Note: the PDK is modified. The flow below ran on ASAP7 with modified .lib files, in which the cells' delays, pin capacitances and power were randomly rescaled. The results are therefore not those of the original ASAP7. The other PDK files (.lef, .gds, wire RC) are unchanged.

### config.mk
export PLATFORM = asap7
export DESIGN_NAME = light_switch_debounce
export DESIGN_NICKNAME = d
export VERILOG_FILES = /design/src/rtl/light_switch_debounce.sv
export SDC_FILE = /design/constraint.sdc
export NUM_CORES = 1
export LEC_CHECK = 0
export ABC_AREA = 1
export BUFFER_PORTS_ARGS = -buffer_cell BUFx2_ASAP7_75t_R
export CORE_MARGIN = 2.5
export CORE_UTILIZATION = 25
export CORNER = TC
export DETAILED_ROUTE_END_ITERATION = 10
export GPL_TIMING_DRIVEN = 0
export PLACE_DENSITY = 0.4
export SETUP_SLACK_MARGIN = 5.0
export SKIP_LAST_GASP = 1
export SYNTH_ARGS = -nofsm -noshare
export SYNTH_HDL_FRONTEND = slang
export SYNTH_HIERARCHICAL = 1
export SYNTH_MINIMUM_KEEP_SIZE = 0
export SYNTH_SLANG_ARGS = --single-unit
export TC_NLDM_LIB_FILES = /design/modified/asap7sc7p5t_AO_RVT_TT_nldm_211120.lib /design/modified/asap7sc7p5t_INVBUF_RVT_TT_nldm_220122.lib /design/modified/asap7sc7p5t_OA_RVT_TT_nldm_211120.lib /design/modified/asap7sc7p5t_SIMPLE_RVT_TT_nldm_211120.lib /design/modified/asap7sc7p5t_SEQ_RVT_TT_nldm_220123.lib
### constraint.sdc
# times in ps, capacitances in fF
create_clock -name clk -period 1060 [get_ports clk]
set_input_delay 212 -clock clk [delete_from_list [all_inputs] [get_ports clk]]
set_output_delay 212 -clock clk [all_outputs]
set_load 10 [all_outputs]
### src/rtl/light_switch_debounce.sv
// Two-channel switch conditioner: synchronizes and debounces raw switch levels
// and emits one-cycle change strobes per channel plus a combined event strobe.

module light_switch_debounce_chan #(
  parameter int DB_CYCLES = 500000,
  parameter int CNT_W     = 20
) (
  input  logic clk_i,
  input  logic rst_i,
  input  logic raw_i,
  output logic level_o,
  output logic chg_o,
  output logic accept_o
);

  typedef enum logic {
    ST_IDLE  = 1'b0,
    ST_COUNT = 1'b1
  } state_e;

  localparam logic [CNT_W-1:0] CNT_ZERO = {CNT_W{1'b0}};
  localparam logic [CNT_W-1:0] CNT_ONE  = {{(CNT_W-1){1'b0}}, 1'b1};
  localparam logic [CNT_W-1:0] CNT_LAST = CNT_W'(DB_CYCLES - 1);

  logic             sync1_q;
  logic             sync2_q;
  logic [CNT_W-1:0] cnt_q;
  logic             level_q;
  logic             chg_q;
  state_e           state_s;
  logic             differ_s;
  logic             accept_s;

  // The state is not stored separately: a non-zero counter means a candidate
  // level is being qualified.
  assign state_s  = (cnt_q == CNT_ZERO) ? ST_IDLE : ST_COUNT;
  assign differ_s = (sync2_q != level_q);
  assign accept_s = (state_s == ST_COUNT) && differ_s && (cnt_q == CNT_LAST);

  // Two-flop synchronizer for the asynchronous raw level.
  always_ff @(posedge clk_i or posedge rst_i) begin
    if (rst_i) begin
      sync1_q <= 1'b0;
      sync2_q <= 1'b0;
    end else begin
      sync1_q <= raw_i;
      sync2_q <= sync1_q;
    end
  end

  // Debounce FSM: a new level must differ from the accepted one for
  // DB_CYCLES consecutive clocks; any return to the old level restarts.
  always_ff @(posedge clk_i or posedge rst_i) begin
    if (rst_i) begin
      cnt_q   <= CNT_ZERO;
      level_q <= 1'b0;
      chg_q   <= 1'b0;
    end else begin
      chg_q <= 1'b0;
      case (state_s)
        ST_IDLE: begin
          if (differ_s) begin
            cnt_q <= CNT_ONE;
          end else begin
            cnt_q <= CNT_ZERO;
          end
        end
        ST_COUNT: begin
          if (!differ_s) begin
            cnt_q <= CNT_ZERO;
          end else if (cnt_q == CNT_LAST) begin
            level_q <= sync2_q;
            chg_q   <= 1'b1;
            cnt_q   <= CNT_ZERO;
          end else begin
            cnt_q <= cnt_q + CNT_ONE;
          end
        end
        default: begin
          cnt_q <= CNT_ZERO;
        end
      endcase
    end
  end

  assign level_o  = level_q;
  assign chg_o    = chg_q;
  assign accept_o = accept_s;

endmodule

module light_switch_debounce #(
  parameter int DB_CYCLES = 500000,
  parameter int CNT_W     = 20
) (
  input  logic clk,
  input  logic rst,
  input  logic sw1_raw,
  input  logic sw2_raw,
  output logic x1,
  output logic x2,
  output logic x1_chg,
  output logic x2_chg,
  output logic sw_event
);

  logic x1_accept_s;
  logic x2_accept_s;
  logic sw_event_q;

  light_switch_debounce_chan #(
    .DB_CYCLES (DB_CYCLES),
    .CNT_W     (CNT_W)
  ) u_ch1 (
    .clk_i    (clk),
    .rst_i    (rst),
    .raw_i    (sw1_raw),
    .level_o  (x1),
    .chg_o    (x1_chg),
    .accept_o (x1_accept_s)
  );

  light_switch_debounce_chan #(
    .DB_CYCLES (DB_CYCLES),
    .CNT_W     (CNT_W)
  ) u_ch2 (
    .clk_i    (clk),
    .rst_i    (rst),
    .raw_i    (sw2_raw),
    .level_o  (x2),
    .chg_o    (x2_chg),
    .accept_o (x2_accept_s)
  );

  // Combined strobe is registered from the acceptance terms so it lines up
  // with the per-channel strobes.
  always_ff @(posedge clk or posedge rst) begin
    if (rst) begin
      sw_event_q <= 1'b0;
    end else begin
      sw_event_q <= x1_accept_s | x2_accept_s;
    end
  end

  assign sw_event = sw_event_q;

endmodule
### asap7_excerpts/config.mk
# From asap7/config.mk (excerpt)
# A value set with ?= is a default, which the design's own settings replace.
export DONT_USE_CELLS          = *x1p*_ASAP7* *xp*_ASAP7*
export DONT_USE_CELLS          += SDF* ICG*
export MIN_ROUTING_LAYER       ?= M2
export MIN_CLK_ROUTING_LAYER   ?= M4
export MAX_ROUTING_LAYER       ?= M7
### asap7_excerpts/tech.lef
# From asap7/lef/asap7_tech_1x_201209.lef (excerpt)
LAYER M2
  TYPE ROUTING ;
  DIRECTION HORIZONTAL ;
  WIDTH 0.018 ;
  PITCH 0.045 0.036 ;
END M2
LAYER M3
  TYPE ROUTING ;
  DIRECTION VERTICAL ;
  PITCH 0.036 ;
  WIDTH 0.018 ;
END M3
LAYER M4
  TYPE ROUTING ;
  DIRECTION HORIZONTAL ;
  PITCH 0.048 ;
  WIDTH 0.024 ;
END M4
LAYER M5
  TYPE ROUTING ;
  DIRECTION VERTICAL ;
  PITCH 0.048 ;
  WIDTH 0.024 ;
END M5
LAYER M6
  TYPE ROUTING ;
  DIRECTION HORIZONTAL ;
  PITCH 0.064 ;
  WIDTH 0.032 ;
END M6
LAYER M7
  TYPE ROUTING ;
  DIRECTION VERTICAL ;
  PITCH 0.064 ;
  WIDTH 0.032 ;
  TYPE ROUTING ;
  DIRECTION VERTICAL ;
END M7
# From asap7/lef/asap7sc7p5t_28_R_1x_220121a.lef (excerpt)
SITE asap7sc7p5t
  CLASS CORE ;
  SIZE 0.054 BY 0.270 ;
END asap7sc7p5t
### asap7_excerpts/setRC.tcl
# From asap7/setRC.tcl (excerpt)
# kohm/um and fF/um, for estimates until the routed wires are extracted.
set_layer_rc -layer M2 -resistance 4.62311E-02 -capacitance 1.84542E-01
set_layer_rc -layer M3 -resistance 3.63251E-02 -capacitance 1.53955E-01
set_layer_rc -layer M4 -resistance 2.03083E-02 -capacitance 1.89434E-01
set_layer_rc -layer M5 -resistance 1.93005E-02 -capacitance 1.71593E-01
set_layer_rc -layer M6 -resistance 1.18619E-02 -capacitance 1.76146E-01
set_layer_rc -layer M7 -resistance 1.25311E-02 -capacitance 1.47030E-01
set_wire_rc -signal -resistance 3.23151E-02 -capacitance 1.73323E-01
set_wire_rc -clock -resistance 5.13971E-02 -capacitance 1.44549E-01
### asap7_excerpts/modified/cells.lib
/* modified .lib (not the original values) */
/* An excerpt, not the whole library; the values are the modified ones that the flow read. It holds,
   for a selection of cell families, the type with the most instances after synthesis of run 1. It
   also covers part of the worst setup path after layout of run 1. Delay tables are given for some
   arcs of that path, cut to the rows and columns near its slews and loads. Further tables are
   examples, with their first few index points only. Units and nominal conditions, the same in each
   file, are given once. Everything else is left out. */
/* /design/modified/asap7sc7p5t_AO_RVT_TT_nldm_211120.lib (modified) */
library (asap7sc7p5t_AO_RVT_TT_nldm_211120) {
  delay_model : table_lookup;
  capacitive_load_unit (1,ff);
  leakage_power_unit : "1pW";
  time_unit : "1ps";
  voltage_unit : "1V";
  nom_voltage : 0.7;
  lu_table_template (delay_template_7x7_x1) {
    variable_1 : input_net_transition;
    variable_2 : total_output_net_capacitance;
  }
  cell (AOI21x1_ASAP7_75t_R) {
    area : 0.11664;
    leakage_power () {
      value : 140.924;
    }
    pin (Y) {
      direction : output;
      function : "(!A1 * !B) + (!A2 * !B)";
      max_capacitance : 23.04;
      timing () {
        related_pin : "A1";
        timing_sense : negative_unate;
        timing_type : combinational;
        cell_rise (delay_template_7x7_x1) {
          index_1 ("5, 10");
          index_2 ("0.36, 0.72, 1.44");
          values ( \
            "8.55295, 10.1525, 13.2259", \
            "9.85847, 11.4428, 14.5346" \
          );
        }
      }
    }
    pin (A1) {
      direction : input;
      capacitance : 1.01239;
    }
    pin (A2) {
      direction : input;
      capacitance : 0.876593;
    }
    pin (B) {
      direction : input;
      capacitance : 1.03228;
    }
  }
}
/* /design/modified/asap7sc7p5t_INVBUF_RVT_TT_nldm_220122.lib (modified) */
library (asap7sc7p5t_INVBUF_RVT_TT_nldm_211120) {
  lu_table_template (delay_template_7x7_x1) {
    variable_1 : input_net_transition;
    variable_2 : total_output_net_capacitance;
  }
  cell (BUFx2_ASAP7_75t_R) {
    area : 0.0729;
    pin (Y) {
      direction : output;
      function : "A";
      max_capacitance : 92.16;
      timing () {
        related_pin : "A";
        timing_sense : positive_unate;
        timing_type : combinational;
        cell_rise (delay_template_7x7_x1) {
          index_1 ("20, 40, 80, 160");
          index_2 ("2.88, 5.76, 11.52, 23.04");
          values ( \
            "44.3961, 54.8711, 74.8894, 114.695", \
            "54.0096, 64.5938, 84.6978, 124.402", \
            "66.9691, 77.6301, 97.8421, 137.64", \
            "84.3375, 95.173, 115.433, 155.273" \
          );
        }
      }
    }
    pin (A) {
      direction : input;
      capacitance : 0.448794;
    }
  }
  cell (BUFx6f_ASAP7_75t_R) {
    area : 0.1458;
    leakage_power () {
      value : 663.021;
    }
    pin (Y) {
      direction : output;
      function : "A";
      max_capacitance : 184.32;
    }
    pin (A) {
      direction : input;
      capacitance : 1.01041;
    }
  }
  cell (INVx1_ASAP7_75t_R) {
    area : 0.04374;
    leakage_power () {
      value : 62.9253;
    }
    pin (Y) {
      direction : output;
      function : "!A";
      max_capacitance : 46.08;
      timing () {
        related_pin : "A";
        timing_sense : negative_unate;
        timing_type : combinational;
        cell_rise (delay_template_7x7_x1) {
          index_1 ("40, 80, 160");
          index_2 ("1.44, 2.88");
          values ( \
            "35.8086, 48.8485", \
            "48.6533, 67.0214", \
            "66.2671, 91.7955" \
          );
        }
      }
    }
    pin (A) {
      direction : input;
      capacitance : 0.458747;
    }
  }
}
/* /design/modified/asap7sc7p5t_OA_RVT_TT_nldm_211120.lib (modified) */
library (asap7sc7p5t_OA_RVT_TT_nldm_211120) {
  lu_table_template (delay_template_7x7_x1) {
    variable_1 : input_net_transition;
    variable_2 : total_output_net_capacitance;
  }
  cell (OAI21x1_ASAP7_75t_R) {
    area : 0.11664;
    leakage_power () {
      value : 142.887;
    }
    pin (Y) {
      direction : output;
      function : "(!A1 * !A2) + (!B)";
      max_capacitance : 46.08;
      timing () {
        related_pin : "A1";
        timing_sense : negative_unate;
        timing_type : combinational;
        cell_rise (delay_template_7x7_x1) {
          index_1 ("5, 10, 20");
          index_2 ("0.72, 1.44, 2.88");
          values ( \
            "11.4681, 14.6314, 20.9093", \
            "13.1519, 16.347, 22.6645", \
            "16.6447, 20.0055, 26.3451" \
          );
        }
      }
    }
    pin (A1) {
      direction : input;
      capacitance : 1.05678;
    }
    pin (A2) {
      direction : input;
      capacitance : 0.904872;
    }
    pin (B) {
      direction : input;
      capacitance : 1.18816;
    }
  }
}
/* /design/modified/asap7sc7p5t_SIMPLE_RVT_TT_nldm_211120.lib (modified) */
library (asap7sc7p5t_SIMPLE_RVT_TT_nldm_211120) {
  lu_table_template (delay_template_7x7_x1) {
    variable_1 : input_net_transition;
    variable_2 : total_output_net_capacitance;
  }
  power_lut_template (power_template_7x7_x1) {
    variable_1 : input_transition_time;
    variable_2 : total_output_net_capacitance;
  }
  cell (AND3x1_ASAP7_75t_R) {
    area : 0.08748;
    leakage_power () {
      value : 169.277;
    }
    pin (Y) {
      direction : output;
      function : "(A * B * C)";
      max_capacitance : 46.08;
      timing () {
        related_pin : "A";
        timing_sense : positive_unate;
        timing_type : combinational;
        cell_rise (delay_template_7x7_x1) {
          index_1 ("5, 10");
          index_2 ("0.72, 1.44, 2.88");
          values ( \
            "28.4742, 33.3913, 41.8005", \
            "30.1587, 35.1373, 43.4499" \
          );
        }
      }
    }
    pin (A) {
      direction : input;
      capacitance : 0.648731;
    }
    pin (B) {
      direction : input;
      capacitance : 0.608317;
    }
    pin (C) {
      direction : input;
      capacitance : 0.607519;
    }
  }
  cell (NAND2x1_ASAP7_75t_R) {
    area : 0.08748;
    leakage_power () {
      value : 172.435;
    }
    pin (Y) {
      direction : output;
      function : "(!A) + (!B)";
      max_capacitance : 46.08;
      timing () {
        related_pin : "A";
        timing_sense : negative_unate;
        timing_type : combinational;
        cell_rise (delay_template_7x7_x1) {
          index_1 ("5, 10");
          index_2 ("0.72, 1.44");
          values ( \
            "15.2543, 19.6117", \
            "17.776, 22.2764" \
          );
        }
      }
      internal_power () {
        related_pin : "B";
        rise_power (power_template_7x7_x1) {
          index_1 ("5, 10, 20");
          index_2 ("0.72, 1.44");
          values ( \
            "0.135726, 0.141126", \
            "0.130387, 0.134617", \
            "0.125105, 0.128323" \
          );
        }
      }
    }
    pin (A) {
      direction : input;
      capacitance : 0.871361;
    }
    pin (B) {
      direction : input;
      capacitance : 0.871491;
    }
  }
  cell (NOR2x1_ASAP7_75t_R) {
    area : 0.08748;
    leakage_power () {
      value : 84.5247;
    }
    pin (Y) {
      direction : output;
      function : "(!A * !B)";
      max_capacitance : 46.08;
      timing () {
        related_pin : "A";
        timing_sense : negative_unate;
        timing_type : combinational;
        cell_rise (delay_template_7x7_x1) {
          index_1 ("5, 10, 20");
          index_2 ("0.72, 1.44");
          values ( \
            "10.3507, 13.4797", \
            "12.0276, 15.1813", \
            "14.69, 18.1993" \
          );
        }
      }
      internal_power () {
        related_pin : "B";
        rise_power (power_template_7x7_x1) {
          index_1 ("5, 10");
          index_2 ("0.72, 1.44, 2.88");
          values ( \
            "0.289663, 0.29534, 0.299419", \
            "0.280479, 0.289215, 0.291638" \
          );
        }
      }
    }
    pin (A) {
      direction : input;
      capacitance : 0.811102;
    }
    pin (B) {
      direction : input;
      capacitance : 0.823916;
    }
  }
  cell (TIEHIx1_ASAP7_75t_R) {
    area : 0.04374;
    leakage_power () {
      value : 1.20126;
    }
    pin (H) {
      direction : output;
      function : "1";
    }
  }
  cell (XOR2x2_ASAP7_75t_R) {
    area : 0.16038;
    leakage_power () {
      value : 449.875;
    }
    pin (Y) {
      direction : output;
      function : "(A * !B) + (!A * B)";
      max_capacitance : 92.16;
      timing () {
        related_pin : "A";
        timing_sense : positive_unate;
        timing_type : combinational;
        when : "!B";
        cell_rise (delay_template_7x7_x1) {
          index_1 ("5, 10");
          index_2 ("1.44, 2.88, 5.76");
          values ( \
            "22.8453, 26.7198, 33.36", \
            "24.0417, 27.9135, 34.5536" \
          );
        }
      }
    }
    pin (A) {
      direction : input;
      capacitance : 0.893212;
    }
    pin (B) {
      direction : input;
      capacitance : 0.94287;
    }
  }
}
/* /design/modified/asap7sc7p5t_SEQ_RVT_TT_nldm_220123.lib (modified) */
library (asap7sc7p5t_SEQ_RVT_TT_nldm_220123) {
  lu_table_template (delay_template_7x7) {
    variable_1 : input_net_transition;
    variable_2 : total_output_net_capacitance;
  }
  power_lut_template (passive_power_template_7x1) {
    variable_1 : input_transition_time;
  }
  cell (DFFASRHQNx1_ASAP7_75t_R) {
    area : 0.37908;
    leakage_power () {
      value : 643.478;
    }
    pin (QN) {
      direction : output;
      function : "IQN";
      max_capacitance : 46.08;
      timing () {
        related_pin : "CLK";
        timing_sense : non_unate;
        timing_type : rising_edge;
        cell_fall (delay_template_7x7) {
          index_1 ("40, 80, 160");
          index_2 ("1.44, 2.88");
          values ( \
            "128.12, 145.031", \
            "143.406, 160.322", \
            "164.28, 181.172" \
          );
        }
      }
    }
    pin (CLK) {
      direction : input;
      capacitance : 0.384206;
      internal_power () {
        when : "(!D * !RESETN * !SETN * !QN)";
        rise_power (passive_power_template_7x1) {
          index_1 ("5, 10, 20");
          values ( \
            "0.253663, 0.250903, 0.246267" \
          );
        }
      }
    }
    pin (D) {
      direction : input;
      capacitance : 0.466194;
    }
    pin (RESETN) {
      direction : input;
      capacitance : 0.614026;
    }
    pin (SETN) {
      direction : input;
      capacitance : 0.895944;
    }
    ff (IQN,IQNN) {
      clear : "!SETN";
      clocked_on : "CLK";
      next_state : "!D";
      preset : "!RESETN";
    }
  }
}
The following results are with the modified .lib, not the original.
# Use of the excerpt's cells after synthesis of run 1
[synth_cells_by_type] cell="NOR2x1" count=79 total_area_um2=6.911
[synth_cells_by_type] cell="NAND2x1" count=62 total_area_um2=5.424
[synth_cells_by_type] cell="DFFASRHQNx1" count=49 total_area_um2=18.575
[synth_cells_by_type] cell="INVx1" count=44 total_area_um2=1.925
[synth_cells_by_type] cell="AND3x1" count=16 total_area_um2=1.400
[synth_cells_by_type] cell="AOI21x1" count=14 total_area_um2=1.633
[synth_cells_by_type] cell="XOR2x2" count=12 total_area_um2=1.925
[synth_cells_by_type] cell="OAI21x1" count=6 total_area_um2=0.700
[synth_cells_by_type] cell="BUFx6f" count=4 total_area_um2=0.583
[synth_cells_by_type] cell="TIEHIx1" count=3 total_area_um2=0.131
[synth_cells_by_type] cell="BUFx2" count=2 total_area_um2=0.146
[synth_cells_by_type] cell="other types (11)" count=51 total_area_um2=6.517
[synth_cells_by_type] cell="all cells" count=342 total_area_um2=45.869

# Worst setup path after layout of run 1, arc by arc
# With extracted wires. A load is pins plus wire; the timer also models wire resistance, so a delay can differ from the table's value at that load.
[layout_launch] path_type="flip-flop to output port" launch_clock_arrival_ps=106.9
[layout_arcs] cell="DFFASRHQNx1" pins="CLK -> QN" edges="rise -> fall" input_wire_delay_ps=0.0 input_transition_ps=46.9 fanout=2 load_cap_fF=1.54 cell_delay_ps=131.9
[layout_arcs] cell="INVx1" pins="A -> Y" edges="fall -> rise" input_wire_delay_ps=0.1 input_transition_ps=52.9 fanout=2 load_cap_fF=1.82 cell_delay_ps=43.8
[layout_arcs] cell="BUFx2" pins="A -> Y" edges="rise -> rise" input_wire_delay_ps=0.1 input_transition_ps=51.4 fanout=1 load_cap_fF=10.31 cell_delay_ps=83.3
[layout_path_end] t_arrival_ps=367.8 required_ps=848.0 setup_slack_ps=480.2

The following results are with the modified .lib, not the original.
==> results of run 1 <==
per-layer routing:
metal	track usage (%)	routed length (um)
M3	5.33	365
M2	8.17	432
M6	0	0
M7	0	0
M4	1.19	38
M5	0.700	11
placed cells by master (no fill, tap or decap):
cell                      instances
AND3x1_ASAP7_75t_R               16
NAND2x2_ASAP7_75t_R               8
BUFx10_ASAP7_75t_R                1
INVx3_ASAP7_75t_R                 1
OAI21x1_ASAP7_75t_R               6
AOI211x1_ASAP7_75t_R              2
OA21x2_ASAP7_75t_R                2
DFFASRHQNx1_ASAP7_75t_R          49
AND2x2_ASAP7_75t_R                2
AO21x1_ASAP7_75t_R               12
INVx1_ASAP7_75t_R                43
NAND2x1_ASAP7_75t_R              62
CKINVDCx5p33_ASAP7_75t_R          1
BUFx4_ASAP7_75t_R                 5
XOR2x2_ASAP7_75t_R               12
NOR2x2_ASAP7_75t_R                4
AOI21x1_ASAP7_75t_R              14
OA211x2_ASAP7_75t_R               2
BUFx2_ASAP7_75t_R                10
NAND3x1_ASAP7_75t_R               4
BUFx16f_ASAP7_75t_R               1
INVx2_ASAP7_75t_R                 3
BUFx6f_ASAP7_75t_R                8
NOR2x1_ASAP7_75t_R               79
TIEHIx1_ASAP7_75t_R              49
NOR3x1_ASAP7_75t_R               12
state kept, by name, indices dropped and copies added (netlist names):
signal         flops
u_ch1/sync1_q      1
u_ch1/level_o      1
sw_event           1
u_ch1/chg_o        1
u_ch2/sync1_q      1
u_ch2/sync2_q      1
u_ch1/cnt_q       20
u_ch2/chg_o        1
u_ch2/cnt_q       20
u_ch1/sync2_q      1
u_ch2/level_o      1
area by class of cell:
cell class              instances  area [um2]  area share, %
repair buffers                 12        1.17           2.19
clock inverters                 1       0.321          0.602
multi-input cells             237        24.3           45.6
inverters                      47        2.13           4.00
well taps                      98        2.86           5.36
clock buffers                   7        1.04           1.94
tie cells                      49        2.14           4.02
plain buffers                   6       0.729           1.37
flip-flops and latches         49        18.6           34.9
worst register-to-register path, stage by stage (launching register included):
cell                     delay [ps]
DFFASRHQNx1_ASAP7_75t_R         162
NAND2x1_ASAP7_75t_R              72
NOR2x1_ASAP7_75t_R               28
NAND2x1_ASAP7_75t_R              24
NOR2x1_ASAP7_75t_R               19
AOI21x1_ASAP7_75t_R              29
INVx1_ASAP7_75t_R                38
NOR2x1_ASAP7_75t_R               24
NOR2x1_ASAP7_75t_R               18
INVx3_ASAP7_75t_R                14
metrics by stage:
step                      std cells  utilization, %
after floorplan                 388               -
after global placement          494            28.7
after detailed placement        498            29.1
after CTS                       506            29.8
after global routing            506            29.8
final                           506            29.8
report_power, final:
part	internal (mW)	switching, mW	leakage [nW]
Clock	0.0196	0.0179	2.47
Combinational	0.00222	0.00511	38.0
Sequential	0.0301	0.000878	15.9
path summary, 6_finish.rpt:
kind,from,end,slack [ps],depth (start not counted)
worst min-delay path,rst,sw_event,82,2
min in group clk,u_ch2/sync1_q,u_ch2/sync2_q,88,1
worst max-delay path,u_ch1/level_o,x1,480,2
worst min register to register,u_ch2/sync1_q,u_ch2/sync2_q,88,1
worst max register to register,u_ch2/cnt_q[5],sw_event,606,9
max in group asynchronous,rst,u_ch1/cnt_q[6],849,3
logic make-up after synthesis:
logic type,count (synthesis),synth area share [%]
AO/OA/AOI/OAI,38,9.09
flip-flops,49,40.5
buffers and inverters,53,6.20
AND/OR/NAND/NOR,187,39.7
other,3,0.286
XOR/XNOR,12,4.20
==> tab_implementation.tex, run 1 <==
\begin{tabular}{lr}
\hline
Metric & Value \\
\hline
\multicolumn{2}{l}{\textbf{Floorplan}} \\
\quad Height of the die & between 15 and 20 um \\
\quad Number of standard-cell rows in the floorplan & 49 \\
\quad Initial core utilization & approximately a quarter \\
\quad Number of ports placed on the die boundary & 9 \\
\quad Die Span X & approximately 19 um \\
\quad Floorplan core area & $\sim$180 um2 \\
\quad Die area & around 340 um2 \\
\multicolumn{2}{l}{\textbf{Synth}} \\
\quad Number of warning messages in the yosys log & 34 \\
\quad Sequential-to-total area share from yosys stat & 40.5\% \\
\quad Number of distinct library cells after synthesis & 22 \\
\quad Netlist Area Pre-Place & 45.9 um2 \\
\quad Post-synthesis area per instance & about 0.13 um2 \\
\quad Cell count after synthesis & about 340 \\
\quad Biggest area contributors in the synthesized netlist & DFFASRHQNx1\_ASAP7\_75t\_R 40\%, NOR2x1\_ASAP7\_75t\_R 15\%, NAND2x1\_ASAP7\_75t\_R 12\%, INVx1\_ASAP7\_75t\_R 4.2\%, NOR3x1\_ASAP7\_75t\_R 4.2\% \\
\quad Most common library cells after synthesis & 79 x NOR2x1\_ASAP7\_75t\_R, 62 x NAND2x1\_ASAP7\_75t\_R, 49 x DFFASRHQNx1\_ASAP7\_75t\_R \\
\quad Post-synthesis sequential element count & 49 \\
\quad Most used flip-flop cell after synthesis & DFFASRHQNx1\_ASAP7\_75t\_R \\
\quad Synth async-reset ratio & 100\% \\
\quad Cell type contributing the most total cell area after synthesis & DFFASRHQNx1\_ASAP7\_75t\_R \\
\quad Most numerous cell in the Yosys netlist & NOR2x1\_ASAP7\_75t\_R \\
\quad Top cell type's share of synthesized area & between 40\% and 50\% \\
\multicolumn{2}{l}{\textbf{Place}} \\
\quad Detailed placement HPWL & 659 um \\
\quad Global placer's final weighted congestion & $\sim$0.51 \\
\quad Dpl ws & 609 ps \\
\quad Total cell area at the placement stage & just over 50 um2 \\
\quad Number of I/O port buffers & 8 \\
\multicolumn{2}{l}{\textbf{Drt}} \\
\quad Remaining number of nets flagged by the antenna check after routing & 0 \\
\quad Post-route DRC & 0 \\
\quad Detail-routed net length per standard cell & $\sim$1.7 um \\
\quad Via count & $\sim$2800 \\
\quad Detailed-route wire length & about 850 um \\
\quad Vias per std cell & between 5 and 6 \\
\quad DRT iter0 DRCs & 40 \\
\quad Detailed-routing iteration count for the pre-antenna-repair pass & 2 \\
\multicolumn{2}{l}{\textbf{STA}} \\
\quad Max transition margin & between 60\% and 70\% \\
\quad Worst hold slack & slightly above 80 ps \\
\quad Setup ws final & approximately 480 ps \\
\quad Final setup skew & $\sim$7.1 ps \\
\quad Final total negative setup slack & 0 ps \\
\quad Worst Max-Slew Pin Slew & 108 ps \\
\quad Fraction of the cycle the final worst path needs & 54.7\% \\
\quad Highest attainable clock frequency & between 1500 and 2000 MHz \\
\quad Minimum clock period & between 500 and 600 ps \\
\quad Unrepaired setup endpoints after global routing & false \\
\quad Final setup vio count & 0 \\
\quad Fin. max-slew vios & 0 \\
\quad Number of endpoints with negative hold slack in the final report & 0 \\
\multicolumn{2}{l}{\textbf{Clock network}} \\
\quad CTS Root Buffer Type & BUFx4\_ASAP7\_75t\_R \\
\quad Setup bufs post-CTS & 0 \\
\quad Number of buffers between clock root and the deepest sink & 2 \\
\quad Insertion delay to the later sink of the worst-skew pair & 108 ps \\
\quad Number of sinks driven by the clock tree & 49 \\
\quad Clock edge transition at the registers on the reported setup and hold paths & $\sim$47 ps \\
\quad CTS HTree Levels & 2 \\
\quad Total CTS buffers & 5 \\
\quad \# hold bufs at CTS & 0 \\
\quad Number of gates resized after CTS & 0 \\
\quad Clock tree from TritonCTS & built \\
\multicolumn{2}{l}{\textbf{Power}} \\
\quad Total power & 0.0759 mW \\
\quad Pwr dens & roughly 1400 nW/um2 \\
\quad Maximum vdd drop & 0.402 mV \\
\quad Leakage power summed over all cells & between 50 and 60 nW \\
\multicolumn{2}{l}{\textbf{Finish}} \\
\quad Post-layout nets & roughly 400 \\
\quad Proportion of layout cells with a drive suffix above 1 & between 10 and 15\% \\
\quad Growth of design area from synthesis to finish & 16.1\% \\
\quad Final Cell Area & approximately 53 um2 \\
\quad N\_diodes & 0 \\
\quad Fill cell count & 872 \\
\multicolumn{2}{l}{\textbf{Critical path}} \\
\quad WP data arrival & 368 ps \\
\quad Number of buffers and inverters on the critical path & 2 \\
\quad Type of destination of the critical path & primary output \\
\quad Delay contributed by the slowest stage of the critical path & approximately 130 ps \\
\quad Crit start category & flip-flop \\
\quad Slowest cell on the critical path & DFFASRHQNx1\_ASAP7\_75t\_R \\
\quad Ordered cell list for the critical path & INVx1, BUFx2 \\
\quad Critical path start-end classification & flip-flop to primary output \\
\quad CP required & 848 ps \\
\quad Peak fanout along the critical path & 2 \\
\quad Cell family contributing the most delay on the critical path & flip-flops \\
\multicolumn{2}{l}{\textbf{Hold path}} \\
\quad Classification of the worst-slack hold path & input port to async pin \\
\multicolumn{2}{l}{\textbf{Global routing}} \\
\quad GR Overflow Total & 0 \\
\quad Vias in the first global route & $\sim$2600 \\
\quad First-pass GRT wire length & 1.36 mm \\
\quad Pin count of the biggest net entering global routing & 17 \\
\quad Combined global-route utilization of all metal layers & under 10\% \\
\multicolumn{2}{l}{\textbf{Outcome}} \\
\quad Outcome & finished, final reports clean \\
\multicolumn{2}{l}{\textbf{Run}} \\
\quad Maxcap violations & 0 \\
\hline
\end{tabular}
Power figures use the tool's default switching activity.
==> inputs of run 2 (changes only) <==
- clock period: 1060 -> 590 ps (I/O delays scaled with it)
The following results are with the modified .lib, not the original.
==> tab_implementation.tex, run 2 (synthesized netlist as in run 1, its figures left out) <==
\begin{tabular}{lr}
\hline
Metric & Value \\
\hline
\multicolumn{2}{l}{\textbf{STA}} \\
\quad Fraction of the cycle the final worst path needs & 82.4\% \\
\quad Final setup skew & 7.25 ps (was 7.06 ps) \\
\quad Unrepaired setup endpoints after global routing & false (unchanged) \\
\quad Number of endpoints with negative hold slack in the final report & 0 (unchanged) \\
\quad Fin. max-slew vios & 0 (unchanged) \\
\quad Final total negative setup slack & 0 ps (unchanged) \\
\quad Highest attainable clock frequency & between 2000 and 2500 MHz \\
\quad Max transition margin & 66.2\% (about the same) \\
\quad Worst Max-Slew Pin Slew & 108 ps (about the same) \\
\quad Final setup vio count & 0 (unchanged) \\
\quad Minimum clock period & a little under 500 ps \\
\multicolumn{2}{l}{\textbf{Critical path}} \\
\quad Type of destination of the critical path & primary output (unchanged) \\
\quad Minimum setup slack among reg-to-reg paths & 137 ps (was 606 ps) \\
\quad Number of buffers and inverters on the critical path & 2 (unchanged) \\
\quad Delay contributed by the slowest stage of the critical path & 132 ps (about the same) \\
\quad Peak fanout along the critical path & 2 (unchanged) \\
\quad Crit start category & flip-flop (unchanged) \\
\quad WP data arrival & 368 ps (about the same) \\
\quad Slowest cell on the critical path & DFFASRHQNx1\_ASAP7\_75t\_R (unchanged) \\
\quad Cell family contributing the most delay on the critical path & flip-flops (unchanged) \\
\quad Critical path start-end classification & flip-flop to primary output (unchanged) \\
\quad CP required & 472 ps (was 848 ps) \\
\quad Ordered cell list for the critical path & INVx1, BUFx2 (unchanged) \\
\multicolumn{2}{l}{\textbf{Place}} \\
\quad Detailed placement HPWL & 659 um (unchanged) \\
\quad Total cell area at the placement stage & 51.9 um2 (unchanged) \\
\quad Number of I/O port buffers & 8 (unchanged) \\
\quad Global placer's final weighted congestion & 0.507 (unchanged) \\
\multicolumn{2}{l}{\textbf{Floorplan}} \\
\quad Height of the die & 18.5 um (unchanged) \\
\quad Number of standard-cell rows in the floorplan & 49 (unchanged) \\
\quad Number of ports placed on the die boundary & 9 (unchanged) \\
\quad Die Span X & 18.5 um (unchanged) \\
\quad Die area & 344 um2 (unchanged) \\
\quad Initial core utilization & 25.7\% (unchanged) \\
\quad Floorplan core area & 179 um2 (unchanged) \\
\multicolumn{2}{l}{\textbf{Drt}} \\
\quad Post-route DRC & 0 (unchanged) \\
\quad DRT iter0 DRCs & 37 (was 40) \\
\quad Vias per std cell & 5.50 (was 5.52) \\
\quad Detail-routed net length per standard cell & 1.66 um (was 1.68 um) \\
\quad Detailed-route wire length & 847 um (was 848 um) \\
\quad Via count & 2801 (was 2795) \\
\quad Detailed-routing iteration count for the pre-antenna-repair pass & 2 (unchanged) \\
\quad Remaining number of nets flagged by the antenna check after routing & 0 (unchanged) \\
\multicolumn{2}{l}{\textbf{Global routing}} \\
\quad Combined global-route utilization of all metal layers & 3.14\% (unchanged) \\
\quad Pin count of the biggest net entering global routing & 17 (unchanged) \\
\quad Vias in the first global route & 2608 (was 2597) \\
\quad GR Overflow Total & 0 (unchanged) \\
\quad First-pass GRT wire length & 1.36 mm (about the same) \\
\multicolumn{2}{l}{\textbf{Hold path}} \\
\quad Classification of the worst-slack hold path & input port to async pin (unchanged) \\
\multicolumn{2}{l}{\textbf{Finish}} \\
\quad Register Area & 18.6 um2 (unchanged) \\
\quad Commonest non-fill, non-tap cell in the layout & NOR2x1\_ASAP7\_75t\_R (unchanged) \\
\quad Fill cell count & 874 (was 872) \\
\quad Post-layout nets & 414 (was 411) \\
\quad Highest-count cells in the layout ignoring fill and taps & 79 x NOR2x1\_ASAP7\_75t\_R, 62 x NAND2x1\_ASAP7\_75t\_R, 49 x DFFASRHQNx1\_ASAP7\_75t\_R, 49 x TIEHIx1\_ASAP7\_75t\_R, 43 x INVx1\_ASAP7\_75t\_R (unchanged) \\
\quad N\_diodes & 0 (unchanged) \\
\quad Proportion of layout cells with a drive suffix above 1 & 15.3\% (was 14.7\%) \\
\quad Area of the multi-input gates & 24.3 um2 (unchanged) \\
\quad Growth of design area from synthesis to finish & 16.6\% (was 16.1\%) \\
\quad Top flop regs & u\_ch1/cnt\_q: 20 flops, u\_ch2/cnt\_q: 20 flops (unchanged) \\
\quad Final Cell Area & 53.5 um2 (was 53.3 um2) \\
\multicolumn{2}{l}{\textbf{Outcome}} \\
\quad Outcome & finished, final reports clean (unchanged) \\
\multicolumn{2}{l}{\textbf{Clock network}} \\
\quad Setup bufs post-CTS & 0 (unchanged) \\
\quad Number of sinks driven by the clock tree & 49 (unchanged) \\
\quad Number of gates resized after CTS & 0 (unchanged) \\
\quad Clock tree from TritonCTS & built (unchanged) \\
\quad Total CTS buffers & 5 (unchanged) \\
\quad CTS Root Buffer Type & BUFx4\_ASAP7\_75t\_R (unchanged) \\
\quad CTS HTree Levels & 2 (unchanged) \\
\quad Number of buffers between clock root and the deepest sink & 2 (unchanged) \\
\quad Clock edge transition at the registers on the reported setup and hold paths & 47 ps (about the same) \\
\quad Insertion delay to the later sink of the worst-skew pair & 108 ps (about the same) \\
\multicolumn{2}{l}{\textbf{Run}} \\
\quad Maxcap violations & 0 (unchanged) \\
\multicolumn{2}{l}{\textbf{Power}} \\
\quad Pwr dens & 2560 nW/um2 (was 1430 nW/um2) \\
\quad Maximum vdd drop & 0.723 mV (was 0.402 mV) \\
\quad Leakage power summed over all cells & 56.7 nW (was 56.4 nW) \\
\hline
\end{tabular}
[run 2: cell count changes in the layout (fill, tap and decap cells not counted), sizes merged]
cell  delta
BUF      +3
[run 2: timing repair]
action | 4_1_cts | 5_1_grt
hold buffers | 3 | 0
hold endpoints to repair | 3 | 0
endpoints found under the setup margin | 0 | 0
[run 2: path summary, 6_finish.rpt]
path                                 from              to  cells after the start
hold / removal                        rst        sw_event                      3
hold reg to reg             u_ch2/sync1_q   u_ch2/sync2_q                      1
min in group clk                  sw1_raw   u_ch1/sync1_q                      2
setup reg to reg           u_ch2/cnt_q[5]        sw_event                      9
max in group asynchronous             rst  u_ch1/cnt_q[6]                      4
setup / recovery            u_ch1/level_o              x1                      2
[run 2: stage by stage]
step | hold slack, ps | util (%) | power [mW] | std cells | worst slack, ps
3_5_place_dp | 90.6 | 29.1 | 0.0713 | 498 | 142
5_1_grt | 8.25 | 30.0 | 0.144 | 509 | 80.2
2_1_floorplan | 82.7 | - | 0.0679 | 388 | 180
6_report | 19.6 | 30.0 | 0.137 | 509 | 104
3_3_place_gp | 90.3 | 28.7 | 0.0702 | 494 | 139
4_1_cts | 13.5 | 30.0 | 0.139 | 509 | 91.3
[run 2: per-layer routing]
metal / vias up / GRT usage, % / routed length (um)
M6: 0 / 0 / 0
M3: 57 / 5.33 / 364
M2: 1603 / 8.17 / 433
M1: 1130 / - / -
M4: 11 / 1.19 / 37
M5: 0 / 0.700 / 11
M7: - / 0 / 0
[run 2: final cells by class]
type | count | share of cell area, %
tie cells | 49 | 4.01
flip-flops and latches | 49 | 34.7
clock inverters | 1 | 0.600
well taps | 98 | 5.34
repair buffers | 15 | 2.59
multi-input cells | 237 | 45.5
clock buffers | 7 | 1.94
inverters | 47 | 3.98
plain buffers | 6 | 1.36
[run 2: report_power, final]
part / leakage [nW] / internal (mW) / switching, mW
Clock: 2.47 / 0.0353 / 0.0323
Sequential: 15.9 / 0.0541 / 0.00158
Combinational: 38.4 / 0.00424 / 0.00926
[run 2: worst reg2reg max path, delay by kind of cell (launching register included)]
| family | cells | stage delay (ps) |
|---|---|---|
| compound gates | 1 | 29 |
| flops | 1 | 162 |
| simple gates | 6 | 186 |
| buf+inv | 2 | 52 |
